**src/rtl/vcop_issue_queue.sv**
```systemverilog
`timescale 1ns/1ps
// vcop_issue_queue: in-order DEPTH-entry issue queue with a single-flight dispatch/result FSM.
// Performance counters are built only when VCOP_ISSUE_STATS_EN is defined.
module vcop_issue_queue #(
    parameter int DEPTH      = 4,
    parameter int X_ID_WIDTH = 4
) (
    input  logic                  clk_i,
    input  logic                  rst_i,
    input  logic                  issue_valid_i,
    output logic                  issue_ready_o,
    input  logic [31:0]           issue_instr_i,
    input  logic [X_ID_WIDTH-1:0] issue_id_i,
    input  logic [31:0]           issue_rs0_i,
    output logic                  issue_accept_o,
    output logic                  issue_loadstore_o,
    output logic                  issue_writeback_o,
    input  logic                  commit_valid_i,
    input  logic [X_ID_WIDTH-1:0] commit_id_i,
    input  logic                  commit_kill_i,
    output logic                  disp_valid_o,
    input  logic                  disp_ready_i,
    output logic [1:0]            disp_kind_o,
    output logic [6:0]            disp_funct7_o,
    output logic [2:0]            disp_funct3_o,
    output logic [4:0]            disp_rd_o,
    output logic [4:0]            disp_rs1_o,
    output logic [4:0]            disp_rs2_o,
    output logic [31:0]           disp_addr_o,
    output logic [X_ID_WIDTH-1:0] disp_id_o,
    input  logic                  unit_done_i,
    output logic                  result_valid_o,
    input  logic                  result_ready_i,
    output logic [X_ID_WIDTH-1:0] result_id_o,
    output logic                  result_we_o,
    output logic [31:0]           stat_issued_o,
    output logic [31:0]           stat_killed_o,
    output logic [31:0]           stat_stall_o
);
    localparam int PW = $clog2(DEPTH);
    localparam logic [6:0] CUSTOM0_OPCODE = 7'h0B;
    localparam logic [6:0] F7_VLD   = 7'h01;
    localparam logic [6:0] F7_VST   = 7'h02;
    localparam logic [6:0] F7_VADD  = 7'h03;
    localparam logic [6:0] F7_VSUB  = 7'h04;
    localparam logic [6:0] F7_VMUL  = 7'h05;
    localparam logic [6:0] F7_VMAC  = 7'h06;
    localparam logic [6:0] F7_VMMUL = 7'h07;

    // state     | meaning
    // IDLE      | waiting for a resolved head entry; killed heads are dropped here
    // DISPATCH  | disp_valid_o high with head fields
    // WAIT_DONE | back-end executing, waiting for unit_done_i
    // RESULT    | result_valid_o high until the CPU takes it, then pop
    typedef enum logic [1:0] {IDLE, DISPATCH, WAIT_DONE, RESULT} state_t;
    state_t state;

    logic [31:0]           instr_q [DEPTH];
    logic [31:0]           addr_q  [DEPTH];
    logic [X_ID_WIDTH-1:0] id_q    [DEPTH];
    logic [1:0]            kind_q  [DEPTH];
    logic [DEPTH-1:0]      we_q, valid_q, committed_q, killed_q;
    logic [PW-1:0]         wr_ptr, rd_ptr;
    logic [PW:0]           count;

    logic [6:0] dec_f7;
    logic       dec_ok, dec_ld, dec_st;
    logic       push, pop, pop_kill, new_commit;

    assign dec_f7 = issue_instr_i[31:25];
    assign dec_ld = (dec_f7 == F7_VLD);
    assign dec_st = (dec_f7 == F7_VST);
    assign dec_ok = (issue_instr_i[6:0] == CUSTOM0_OPCODE) &&
                    (dec_f7 inside {F7_VLD, F7_VST, F7_VADD, F7_VSUB, F7_VMUL, F7_VMAC, F7_VMMUL});

    assign issue_ready_o     = !rst_i && (count != (PW+1)'(DEPTH));
    assign push              = issue_valid_i && issue_ready_o && dec_ok;
    assign issue_accept_o    = push;
    assign issue_loadstore_o = !rst_i && dec_ok && (dec_ld || dec_st);
    assign issue_writeback_o = !rst_i && dec_ok && !dec_st;

    assign pop_kill   = (state == IDLE) && valid_q[rd_ptr] && killed_q[rd_ptr];
    assign pop        = pop_kill || ((state == RESULT) && result_ready_i);
    assign new_commit = commit_valid_i && (commit_id_i == issue_id_i);

    always_ff @(posedge clk_i) begin
        if (push) begin
            instr_q[wr_ptr] <= issue_instr_i;
            addr_q[wr_ptr]  <= issue_rs0_i;
            id_q[wr_ptr]    <= issue_id_i;
            kind_q[wr_ptr]  <= dec_ld ? 2'd1 : (dec_st ? 2'd2 : 2'd0);
            we_q[wr_ptr]    <= !dec_st;
        end
    end

    always_ff @(posedge clk_i) begin
        if (rst_i) begin
            wr_ptr      <= '0;
            rd_ptr      <= '0;
            count       <= '0;
            valid_q     <= '0;
            committed_q <= '0;
            killed_q    <= '0;
        end else begin
            // Only unresolved entries react, so a late kill cannot touch an entry already in flight.
            for (int i = 0; i < DEPTH; i++) begin
                if (commit_valid_i && valid_q[i] && !committed_q[i] && !killed_q[i] &&
                    (id_q[i] == commit_id_i)) begin
                    if (commit_kill_i) killed_q[i]    <= 1'b1;
                    else               committed_q[i] <= 1'b1;
                end
            end
            if (pop) begin
                valid_q[rd_ptr] <= 1'b0;
                rd_ptr          <= rd_ptr + PW'(1);
            end
            if (push) begin
                valid_q[wr_ptr]     <= 1'b1;
                committed_q[wr_ptr] <= new_commit && !commit_kill_i;
                killed_q[wr_ptr]    <= new_commit && commit_kill_i;
                wr_ptr              <= wr_ptr + PW'(1);
            end
            case ({push, pop})
                2'b10:   count <= count + (PW+1)'(1);
                2'b01:   count <= count - (PW+1)'(1);
                default: count <= count;
            endcase
        end
    end

    always_ff @(posedge clk_i) begin
        if (rst_i) begin
            state          <= IDLE;
            disp_valid_o   <= 1'b0;
            result_valid_o <= 1'b0;
            disp_kind_o    <= '0;
            disp_funct7_o  <= '0;
            disp_funct3_o  <= '0;
            disp_rd_o      <= '0;
            disp_rs1_o     <= '0;
            disp_rs2_o     <= '0;
            disp_addr_o    <= '0;
            disp_id_o      <= '0;
            result_id_o    <= '0;
            result_we_o    <= 1'b0;
        end else begin
            case (state)
                IDLE: begin
                    if (valid_q[rd_ptr] && committed_q[rd_ptr] && !killed_q[rd_ptr]) begin
                        state         <= DISPATCH;
                        disp_valid_o  <= 1'b1;
                        disp_kind_o   <= kind_q[rd_ptr];
                        disp_funct7_o <= instr_q[rd_ptr][31:25];
                        disp_rs2_o    <= instr_q[rd_ptr][24:20];
                        disp_rs1_o    <= instr_q[rd_ptr][19:15];
                        disp_funct3_o <= instr_q[rd_ptr][14:12];
                        disp_rd_o     <= instr_q[rd_ptr][11:7];
                        disp_addr_o   <= addr_q[rd_ptr];
                        disp_id_o     <= id_q[rd_ptr];
                    end
                end
                DISPATCH: begin
                    if (disp_ready_i) begin
                        state        <= WAIT_DONE;
                        disp_valid_o <= 1'b0;
                    end
                end
                WAIT_DONE: begin
                    if (unit_done_i) begin
                        state          <= RESULT;
                        result_valid_o <= 1'b1;
                        result_id_o    <= id_q[rd_ptr];
                        result_we_o    <= we_q[rd_ptr];
                    end
                end
                RESULT: begin
                    if (result_ready_i) begin
                        state          <= IDLE;
                        result_valid_o <= 1'b0;
                    end
                end
                default: state <= IDLE;
            endcase
        end
    end

`ifdef VCOP_ISSUE_STATS_EN
    logic [31:0] issued_cnt, killed_cnt, stall_cnt;

    always_ff @(posedge clk_i) begin
        if (rst_i) begin
            issued_cnt <= '0;
            killed_cnt <= '0;
            stall_cnt  <= '0;
        end else begin
            if (push)                            issued_cnt <= issued_cnt + 32'd1;
            if (pop_kill)                        killed_cnt <= killed_cnt + 32'd1;
            if (issue_valid_i && !issue_ready_o) stall_cnt  <= stall_cnt + 32'd1;
        end
    end

    assign stat_issued_o = issued_cnt;
    assign stat_killed_o = killed_cnt;
    assign stat_stall_o  = stall_cnt;
`else
    assign stat_issued_o = '0;
    assign stat_killed_o = '0;
    assign stat_stall_o  = '0;
`endif

endmodule

```
**config.mk**
```make
export PLATFORM = asap7
export DESIGN_NAME = vcop_issue_queue
export DESIGN_NICKNAME = d
export VERILOG_FILES = /design/src/rtl/vcop_issue_queue.sv
export SDC_FILE = /design/constraint.sdc
export NUM_CORES = 1
export LEC_CHECK = 0
export BUFFER_PORTS_ARGS = -buffer_cell BUFx2_ASAP7_75t_R
export CORE_ASPECT_RATIO = 1.5
export CORE_MARGIN = 1
export CORE_UTILIZATION = 31
export CORNER = TC
export CTS_CLUSTER_SIZE = 14
export DETAILED_ROUTE_END_ITERATION = 10
export MAX_ROUTING_LAYER = M5
export SLEW_MARGIN = 0
export SYNTH_ARGS = -nofsm -noshare
export SYNTH_HDL_FRONTEND = slang
export SYNTH_SLANG_ARGS = --single-unit
```
**constraint.sdc**
```tcl
# times in ps, capacitances in fF
create_clock -name clk_i -period 675 [get_ports clk_i]
set_clock_uncertainty 10 [all_clocks]
set_input_delay 0 -clock clk_i [delete_from_list [all_inputs] [get_ports clk_i]]
set_output_delay 0 -clock clk_i [all_outputs]
set_load 2 [all_outputs]
```
* Word level (Yosys, flattened, before mapping)
Memory sizes are Yosys's and may differ from the RTL's. A register that Yosys moved wholly into a read port is not among the register bits.
Cells that the tools add are included.
** Word-level totals
- Register bits after elaboration :: 36
- Latch bits :: 0
- Memory bits (writable) :: 280
- Bits in read-only memories :: 0
- Input bits :: 80
- Output and inout port bits :: 170
- Logic and storage cells :: 170
- Memories kept :: 4
** Cells by class
- Add/subtract/negate cells :: 4
- Multipliers :: 0
- Div/mod/pow operators :: 0
- Order comparisons :: 4
- Eq/ne operators :: 23
- Shifts and indexed selects :: 0
- Muxes and demuxes :: 62
- Bitwise gates (word level) :: 3
- Reduce and logical (&&, ||, !) cells :: 57
** Memory list
- addr_q :: words 4, width 32, read ports 1, clocked after Yosys merged registers in 1, wr ports 1, line 59 : logic [31:0] addr_q [DEPTH];
- instr_q :: words 4, width 32, read ports 1, clocked after Yosys merged registers in 1, wr ports 1, line 58 : logic [31:0] instr_q [DEPTH];
- id_q :: words 4, width 4, read ports 5, clocked after Yosys merged registers in 1, wr ports 1, line 60 : logic [X_ID_WIDTH-1:0] id_q [DEPTH];
- kind_q :: words 4, width 2, read ports 1, clocked after Yosys merged registers in 1, wr ports 1, line 61 : logic [1:0] kind_q [DEPTH];
** Operators with widths (number)
- 2-to-1 mux 1 bit :: 36
- logical AND 1 bit :: 33
- equality test 7 x 3 -> 1 bit (second input constant) :: 4
- equality test 4 bit :: 5
- 2-to-1 mux 4 bit :: 5
- 2-to-1 mux 2 bit :: 8
- equality test 7 x 2 -> 1 bit (second input constant) :: 2
- bitwise mux 4 bit :: 3
- logical NOT 1 bit :: 12
- binary-select mux 1 bit (select 2 bit) :: 4
- one-hot mux 2 bit (4 select lines) :: 1
- equality test 7 x 1 -> 1 bit (second input constant) :: 1
- equality test 7 x 4 -> 1 bit (second input constant) :: 1
- nonzero test 7 bit :: 1
- equality test 2 bit (second input constant) :: 3
- less-than comparator 2 x 3 -> 1 bit (second input constant) :: 2
- != test 2 bit (second input constant) :: 3
- one-hot mux 3 bit (2 select lines) :: 1
- AND reduction 3 bit :: 2
- nonzero test 2 bit :: 3
- adder 2 x 1 -> 2 bit (second input constant) :: 2
- bitwise AND 4 bit :: 1
- demux 1 bit (select 2 bit) :: 2
- equality test 2 x 1 -> 1 bit (second input constant) :: 2
- other kinds (12) :: 16

* Longest topological paths before layout
Gate-level depths: netlist of run 1.
- Word-level depth :: 10
- Gate-level depth with buffers :: 10
- Depth with buffers taken out :: 7

* Worst setup path after synthesis of run 1
OpenSTA, ideal clock, no wires.
- Path kind :: flip-flop to flip-flop
- Start point :: register count[0]
- End point :: memory instr_q[1][23]
- Setup time :: 17.5 ps
- Arrival time :: 307.2 ps
- Required time :: 647.5 ps
- Path slack :: 340.3 ps
- Cell stages (with the launch flop) :: 11
- Buffers on the path :: 4
- Period minus slack after synthesis :: 334.7 ps
- Cell sequence :: DFFHQNx1 -> BUFx3 -> AND2x2 -> AO211x2 -> OR4x1 -> OR3x1 -> BUFx6f -> BUFx12f -> BUFx12f -> NAND2x1 -> OA21x2
** Between the ends
- Word-level cells in the longest chain between the ends :: 6
** RTL lines
- start, declared :: line 64 : logic [PW:0] count;
- start signal, assigned :: line 124 : 2'b10: count <= count + (PW+1)'(1);
- start signal, assigned :: line 125 : 2'b01: count <= count - (PW+1)'(1);
- start signal, assigned :: line 126 : default: count <= count;
- != test 3 bit :: line 76 : assign issue_ready_o = !rst_i && (count != (PW+1)'(DEPTH));
- logical AND 1 bit :: line 76
- logical AND 1 bit (2 in series) :: line 77 : assign push = issue_valid_i && issue_ready_o && dec_ok;
- 2-to-1 mux 1 bit :: line 87 : if (push) begin
- 2-to-1 mux 1 bit (not written as such) :: line 88 : instr_q[wr_ptr] <= issue_instr_i;
- end, declared :: line 58
No other way between the ends.

* Final worst setup path of run 1
- Start point :: register count[0]
- End point :: memory addr_q[3][8]
** Between the ends
- Word-level cells in the longest chain between the ends :: 6
** RTL lines
- != test 3 bit :: line 76
- logical AND 1 bit :: line 76
- logical AND 1 bit (2 in series) :: line 77
- 2-to-1 mux 1 bit :: line 87
- 2-to-1 mux 1 bit (not written as such) :: line 89 : addr_q[wr_ptr] <= issue_rs0_i;
- end, declared :: line 59
No other way between the ends.

==> metrics.yaml, run 1 <==
outcome:
  outcome: "finished with violations"
  violations: "slew limit"
critical_path:
  cp-end-kind: "register"
  path_cells: "AND2x2 > AO211x2 > OR4x1 > OR3x1 > BUFx6f > NAND2x1 > OA21x2 > BUFx2"
  critPathLaunchType: "register"
  worstSetupPathType: "register to register"
  crit-reg2reg-launch: "count[0]$_SDFFE_PP0P_"
  startpoint: "count[0]$_SDFFE_PP0P_"
  critPathSlowestCell: "DFFHQNx1"
  path_buf_inv: 2
  arrival_ps: 581
  worstPathMaxFanout: 93
  cp.required_ps: 748
  critPathMaxStageDelay_ps: 77
  cp_top_family: "simple AND/OR/NAND/NOR gates"
synthesis:
  ys_ff_latch: 349
  ys_seq_area_share_pct: 42.85
  yosysTopAreaCellShare_pct: 42.85
  syn-mean-instance-area_um2: 0.1254
  yosysWarningCount: 1
  syn_area_um2: 237.5
  yosysTopAreaCell: "DFFHQNx1"
  syn_inst: 1894
  yosysUniqueCellTypes: 34
  synth.area.top_cells: "DFFHQNx1 43%, AO21x1 11%, NAND2x1 7.3%, OA211x2 6.9%, OA21x2 5.8%"
route:
  firstDrtPassIters: 4
  wirelength_mm: 5.650
  drc: 0
  vias: 17280
  via_per_inst: 6.501
  drt_iter0_markers: 332
  wire_per_inst_um: 2.126
  antenna_left: 0
placed_design:
  gp_congestion: 0.6224
  dp_hpwl_mm: 3.473
  portBuffers: 153
power:
  total_leakage_power_nw: 302.6
  ir_worst_vdd_mv: 2.181
  powerDensity_mw_per_mm2: 4255
finish:
  final_layout_size_suffix_gt1_share_pct: 43.69
  layout_commonest_cell: "BUFx2"
  n_antenna_cell: 0
  fin_nets: 2480
  final_cell_mix: "602 x BUFx2, 347 x DFFHQNx1, 294 x AO21x1"
  num-fill-cells: 3641
  area_growth_pct: 20.14
floorplanning:
  die_area_um2: 883.1
  placementRows: 125
  die_w_um: 24.60
  dieHeight_um: 35.90
  core_area_um2: 761.8
  start_util_pct: 31.18
  ios: 250
global_route:
  grt_usage_pct: 9.900
  grt_pass1_wl_mm: 8.688
  grt_max_degree: 120
  first_global_vias: 16730
  overflow: 0
clock_network:
  cts_tree: "done"
  path_clk_slew_ps: 14
  postCtsResizedCells: 0
  root_buffer: "BUFx8"
  cts_max_level: 1
  clkLatencyLatePin_ps: 103
  cts_hold_buf: 439
  postCtsSetupBuffers: 0
  cts_max_path_buffers: 3
  cts_sinks: 349
  cts_made_buffers: 28
timing:
  finalHoldViolCount: 0
  tightest_slew_ps: 354.4
  slew_violations: 36
  hold_ws_ps: 3.414
  fin_crit_ps: 507.5
  fmax_mhz: 1970
  max_slew_margin_pct: -10.76
  period_share_pct: 75.18
  fin_setup_tns_ps: 0
  setup_violations: 0
  rsz0062_at_grt: "false"
run:
  cap_violations: 0
hold_path:
  hold_class: "input pin to register"
  min_from: "issue_rs0_i[14]"
[registers in the layout, summed over array words and instances, names as in the netlist, 5 cells and up, named ones only]
| register | count |
|---|---|
| addr_q | 128 |
| instr_q | 100 |
| disp_addr_o | 32 |
| id_q | 16 |
| kind_q | 8 |
| disp_funct7_o | 7 |
| disp_rd_o | 5 |
| disp_rs1_o | 5 |
| disp_rs2_o | 5 |
[path summary, 6_finish.rpt]
kind,to,slack [ps],cells after the start
hold / removal,addr_q[0][14]$_DFFE_PP_,3,7
setup / recovery,addr_q[3][8]$_DFFE_PP_,168,8
hold reg to reg,we_q[0]$_DFFE_PP_,43,1
setup reg to reg,addr_q[3][8]$_DFFE_PP_,168,8
[cell families after synthesis]
logic type / share of synthesized area, %
compound gates: 26.37
simple gates: 17.76
buf+inv: 11.58
flops: 42.85
xor+xnor: 1.418
other cells: 0.01842
[synth_stat cells]
| cell type | count |
|---|---|
| BUFx3 | 28 |
| BUFx2 | 190 |
| BUFx4 | 1 |
| OA211x2 | 141 |
| OR5x1 | 4 |
| XNOR2x2 | 17 |
| OR2x2 | 35 |
| OAI21x1 | 28 |
| OA221x2 | 1 |
| OA21x2 | 136 |
| OR4x1 | 8 |
| NOR2x1 | 141 |
| OR3x1 | 7 |
| NAND2x1 | 198 |
| NAND3x1 | 1 |
| BUFx4f | 5 |
| AO211x2 | 4 |
| INVx1 | 195 |
| BUFx12f | 6 |
| INVx2 | 2 |
| BUFx6f | 2 |
| AOI221x1 | 1 |
| AND3x1 | 16 |
| TIELOx1 | 1 |
| DFFHQNx1 | 349 |
| NOR3x1 | 3 |
| OAI22x1 | 2 |
| AND5x1 | 1 |
| AO21x1 | 295 |
| AOI211x1 | 5 |
| XOR2x2 | 4 |
| AND2x2 | 56 |
| AND4x1 | 5 |
| AOI21x1 | 6 |
[report_power, final]
| part | internal, mW | switching [mW] | total [mW] |
|---|---|---|---|
| sequential | 0.617 | 0.00156 | 0.619 |
| clock | 0.285 | 0.231 | 0.516 |
| combinational | 0.0425 | 0.0360 | 0.0787 |
[per-layer routing]
metal	routed length (um)	share of wire (%)	track usage, %	vias up
M1	-	-	-	7017
M3	2958	52	17.48	780
M7	0	0	-	-
M2	2101	37	15.88	9339
M6	0	0	-	0
M4	409	7.2	1.382	143
M5	180	3.2	1.751	0
[area by class of cell]
class                   instances  area (um2)  share of cell area, %
clock buffers                  37       9.200                  3.224
flip-flops and latches        349       101.8                  35.68
repair buffers                613       45.39                  15.91
clock inverters                 1      0.5540                 0.1942
inverters                     197       8.675                  3.041
well taps                     250       7.290                  2.555
tie cells                      96       4.199                  1.472
multi-input cells            1115       108.2                  37.92
[tightest hold or removal path: stages]
cell	delay (ps)
BUFx2	15
BUFx2	17
BUFx2	18
BUFx2	17
BUFx2	17
BUFx2	20
AO21x1	21
[through the flow]
step	power [mW]	setup WS, ps	cells	utilization, %	instance area [um2]
after CTS	1.219	182.4	2657	37.44	285.2
after global routing	1.242	164.5	2658	37.45	285.3
after global placement	0.6770	205.4	2180	31.96	243.5
final	1.214	167.5	2658	37.45	285.3
after floorplan	0.6707	340.3	1989	-	241.6
after detailed placement	0.6774	206.6	2180	31.96	243.5
No activity file was read; power rests on OpenSTA's default activity.
==> run 2: changes to the inputs <==
--- a/config.mk
+++ b/config.mk
@@ -5,6 +5,7 @@
 export SDC_FILE = /design/constraint.sdc
 export NUM_CORES = 1
 export LEC_CHECK = 0
+export ABC_AREA = 1
 export BUFFER_PORTS_ARGS = -buffer_cell BUFx2_ASAP7_75t_R
 export CORE_ASPECT_RATIO = 1.5
 export CORE_MARGIN = 1
==> constraint.sdc (replaced) <==
# times in ps, capacitances in fF
create_clock -name clk_i -period 450 [get_ports clk_i]
set_clock_uncertainty 10 [all_clocks]
set_input_delay 0 -clock clk_i [delete_from_list [all_inputs] [get_ports clk_i]]
set_output_delay 0 -clock clk_i [all_outputs]
set_load 2 [all_outputs]
==> run 2 against run 1 <==
Effect of this change: the flow now finishes without violations; final area fell by 1.4%; clock power rose by 44%; first-iteration DRC count fell by 30%; area after synthesis fell by 2.4%.
==> metrics.yaml, run 2 <==
finish:
  area_growth_pct: 21.31
  largest_reg_flops: 128  # unchanged
  final_cell_mix: "604 x BUFx2, 349 x DFFHQNx1, 289 x NOR2x1"
  fin_nets: 2332  # -6.0%
  seq_area_um2: 101.8  # about the same
  top_register: "addr_q"
  final_layout_size_suffix_gt1_share_pct: 45.38  # +1.7 points
  n_antenna_cell: 0  # unchanged
  num-fill-cells: 3539  # -2.8%
  layout_commonest_cell: "BUFx2"
  multi_input_area_um2: 105.3  # -2.7%
  reg_top3: "addr_q (128), instr_q (100), disp_addr_o (32)"
  stdcell_count: 2498  # -6.0%
timing:
  fin_setup_tns_ps: 0  # unchanged
  fin_ws_ps: 58.29  # -109.2 ps
  finalHoldViolCount: 0  # unchanged
  period_share_pct: 87.05  # +12 points
  fmax_mhz: 2553  # +30%
  slew_violations: 0  # -100%
  max_slew_margin_pct: 42.84  # +54 points
  rsz0062_at_grt: "false"
  fin_crit_ps: 391.7  # -115.8 ps
  setup_violations: 0  # unchanged
  tightest_slew_ps: 182.9  # -171.5 ps
floorplanning:
  start_util_pct: 31.30  # +0.13 points
  core_area_um2: 740.6  # -2.8%
  dieHeight_um: 35.49  # -1.1%
  die_area_um2: 863.4  # -2.2%
  placementRows: 123  # -1.6%
  ios: 250  # unchanged
  die_w_um: 24.33  # -1.1%
clock_network:
  root_buffer: "BUFx8"
  cts_made_buffers: 28  # unchanged
  postCtsSetupBuffers: 0  # unchanged
  postCtsResizedCells: 0  # unchanged
  path_clk_slew_ps: 14  # about the same
  cts_tree: "done"
  cts_max_path_buffers: 3  # unchanged
  clkLatencyLatePin_ps: 102  # about the same
  cts_max_level: 1  # unchanged
  cts_sinks: 349  # unchanged
synthesis:
  post-synth-top-count-cell: "DFFHQNx1"
  synth_common_cells: "349 x DFFHQNx1, 289 x NOR2x1, 160 x AO21x1, 139 x BUFx2, 117 x OA22x2"
  ys_ff_latch: 349  # unchanged
  yosysWarningCount: 1  # unchanged
  syn-mean-instance-area_um2: 0.1373  # +9.5%
  synth.area.top_cells: "DFFHQNx1 44%, NOR2x1 11%, OA22x2 7.4%, AO21x1 6.0%, AO21x2 4.5%"
  syn_area_um2: 231.8  # -2.4%
  ys_seq_area_share_pct: 43.90  # +1.0 points
  ys_async_sr_fraction_pct: 0  # unchanged
  yosysTopAreaCellShare_pct: 43.90  # +1.0 points
  yosysTopAreaCell: "DFFHQNx1"
  yosysUniqueCellTypes: 39  # +15%
  synth_flop_cell: "DFFHQNx1"
  syn_inst: 1689  # -11%
placed_design:
  dp_cells: 2017  # -7.5%
  dp_hpwl_mm: 3.559  # +2.5%
  gp_congestion: 0.5953  # -4.4%
  portBuffers: 153  # unchanged
  dp_slack_ps: 68.92  # -137.7 ps
route:
  drc: 0  # unchanged
  via_per_inst: 6.467  # -0.52%
  firstDrtPassIters: 3  # -1
  wire_per_inst_um: 2.216  # +4.3%
  vias: 16150  # -6.5%
  drt_iter0_markers: 234  # -30%
  wirelength_mm: 5.536  # -2.0%
  antenna_left: 0  # unchanged
run:
  cap_violations: 0  # unchanged
power:
  powerDensity_mw_per_mm2: 6376  # +50%
  finalPower_mw: 1.793  # +48%
  ir_worst_vdd_mv: 2.521  # +16%
  total_leakage_power_nw: 287.6  # -4.9%
global_route:
  first_global_vias: 15980  # -4.5%
  grt_usage_pct: 9.837  # -0.063 points
  grt_pass1_wl_mm: 8.409  # -3.2%
  overflow: 0  # unchanged
  grt_max_degree: 59  # -51%
critical_path:
  path_buf_inv: 3  # +1
  critPathLaunchType: "register"
  timing.critical_path.mode_cell: "BUFx2"
  cp.required_ps: 530  # -219 ps
  critPathSlowestCell: "AND3x4"
  worstSetupPathType: "register to register"
  path_cells: "AND2x4 > AOI21x1 > NAND2x2 > BUFx2 > NOR3x2 > AND3x4 > BUFx6f > NOR2x1 > AO21x1 > BUFx2"
  critPathMaxStageDelay_ps: 75  # -2 ps
  arrival_ps: 471  # -109 ps
  cp-end-kind: "register"
  worstPathMaxFanout: 41  # -56%
  cp_top_family: "simple AND/OR/NAND/NOR gates"
outcome:
  outcome: "completed"
hold_path:
  hold_class: "input pin to register"
==> run 2: kinds of logic (layout without fill, tap and decap cells) <==
logic type | count (synthesis) | after routing | synth area share (%)
simple gates | 429 | 429 | 16.84
other cells | 1 | 96 | 0.01887
compound gates | 572 | 572 | 27.26
xor+xnor | 19 | 19 | 1.314
flops | 349 | 349 | 43.90
buf+inv | 319 | 787 | 10.67
==> run 2: final cells by class <==
type	count	share of cell area (%)
Clock buffer	29	3.064
Clock inverter	1	0.1348
Inverter	114	1.825
Multi-Input combinational cell	1020	37.44
Sequential cell	349	36.18
Tap cell	246	2.551
Tie cell	96	1.493
Timing Repair Buffer	643	17.31
==> run 2: path summary, 6_finish.rpt <==
| path | startpoint | end | slack, ps | depth (start not counted) |
|---|---|---|---|---|
| hold reg to reg | we_q[2]$_DFFE_PP_ | we_q[2]$_DFFE_PP_ | 42 | 1 |
| hold / removal | issue_valid_i | wr_ptr[0]$_SDFFE_PP0P_ | 1 | 9 |
| setup / recovery | count[1]$_SDFFE_PP0P_ | addr_q[2][6]$_DFFE_PP_ | 58 | 10 |
| setup reg to reg | count[1]$_SDFFE_PP0P_ | addr_q[2][6]$_DFFE_PP_ | 58 | 10 |
==> run 2: per-layer routing <==
metal | wire (um) | GRT usage, % | vias up
M7 | 0 | - | -
M6 | 0 | - | 0
M5 | 150 | 1.558 | 0
M4 | 387 | 1.507 | 137
M3 | 2901 | 17.27 | 738
M2 | 2096 | 15.92 | 8760
M1 | - | - | 6519
==> run 2: what timing repair did <==
action	in CTS	in global routing
setup endpoints to repair	0	0
endpoints found under the hold margin	283	42
hold buffers	410	41
==> run 2: per-stage QoR <==
step / hold slack [ps] / instance area [um2] / util [%]
2_1_floorplan: -1.801 / 236.0 / -
3_3_place_gp: 19.61 / 239.4 / 32.32
3_5_place_dp: 19.94 / 239.4 / 32.32
4_1_cts: -65.01 / 278.3 / 37.57
5_1_grt: 0.06621 / 281.2 / 37.97
6_report: 1.397 / 281.2 / 37.97
==> run 2: tightest hold or removal path: cells and delay by family <==
| family | cells | cell delay [ps] |
|---|---|---|
| AO/OA/AOI/OAI | 1 | 16 |
| AND/OR/NAND/NOR | 4 | 49 |
| buffers and inverters | 4 | 59 |
==> run 2: where the power goes <==
| part | internal (mW) | switching (mW) | total [mW] |
|---|---|---|---|
| logic | 0.0647 | 0.0589 | 0.124 |
| registers | 0.926 | 0.00173 | 0.928 |
| clock network | 0.408 | 0.334 | 0.741 |
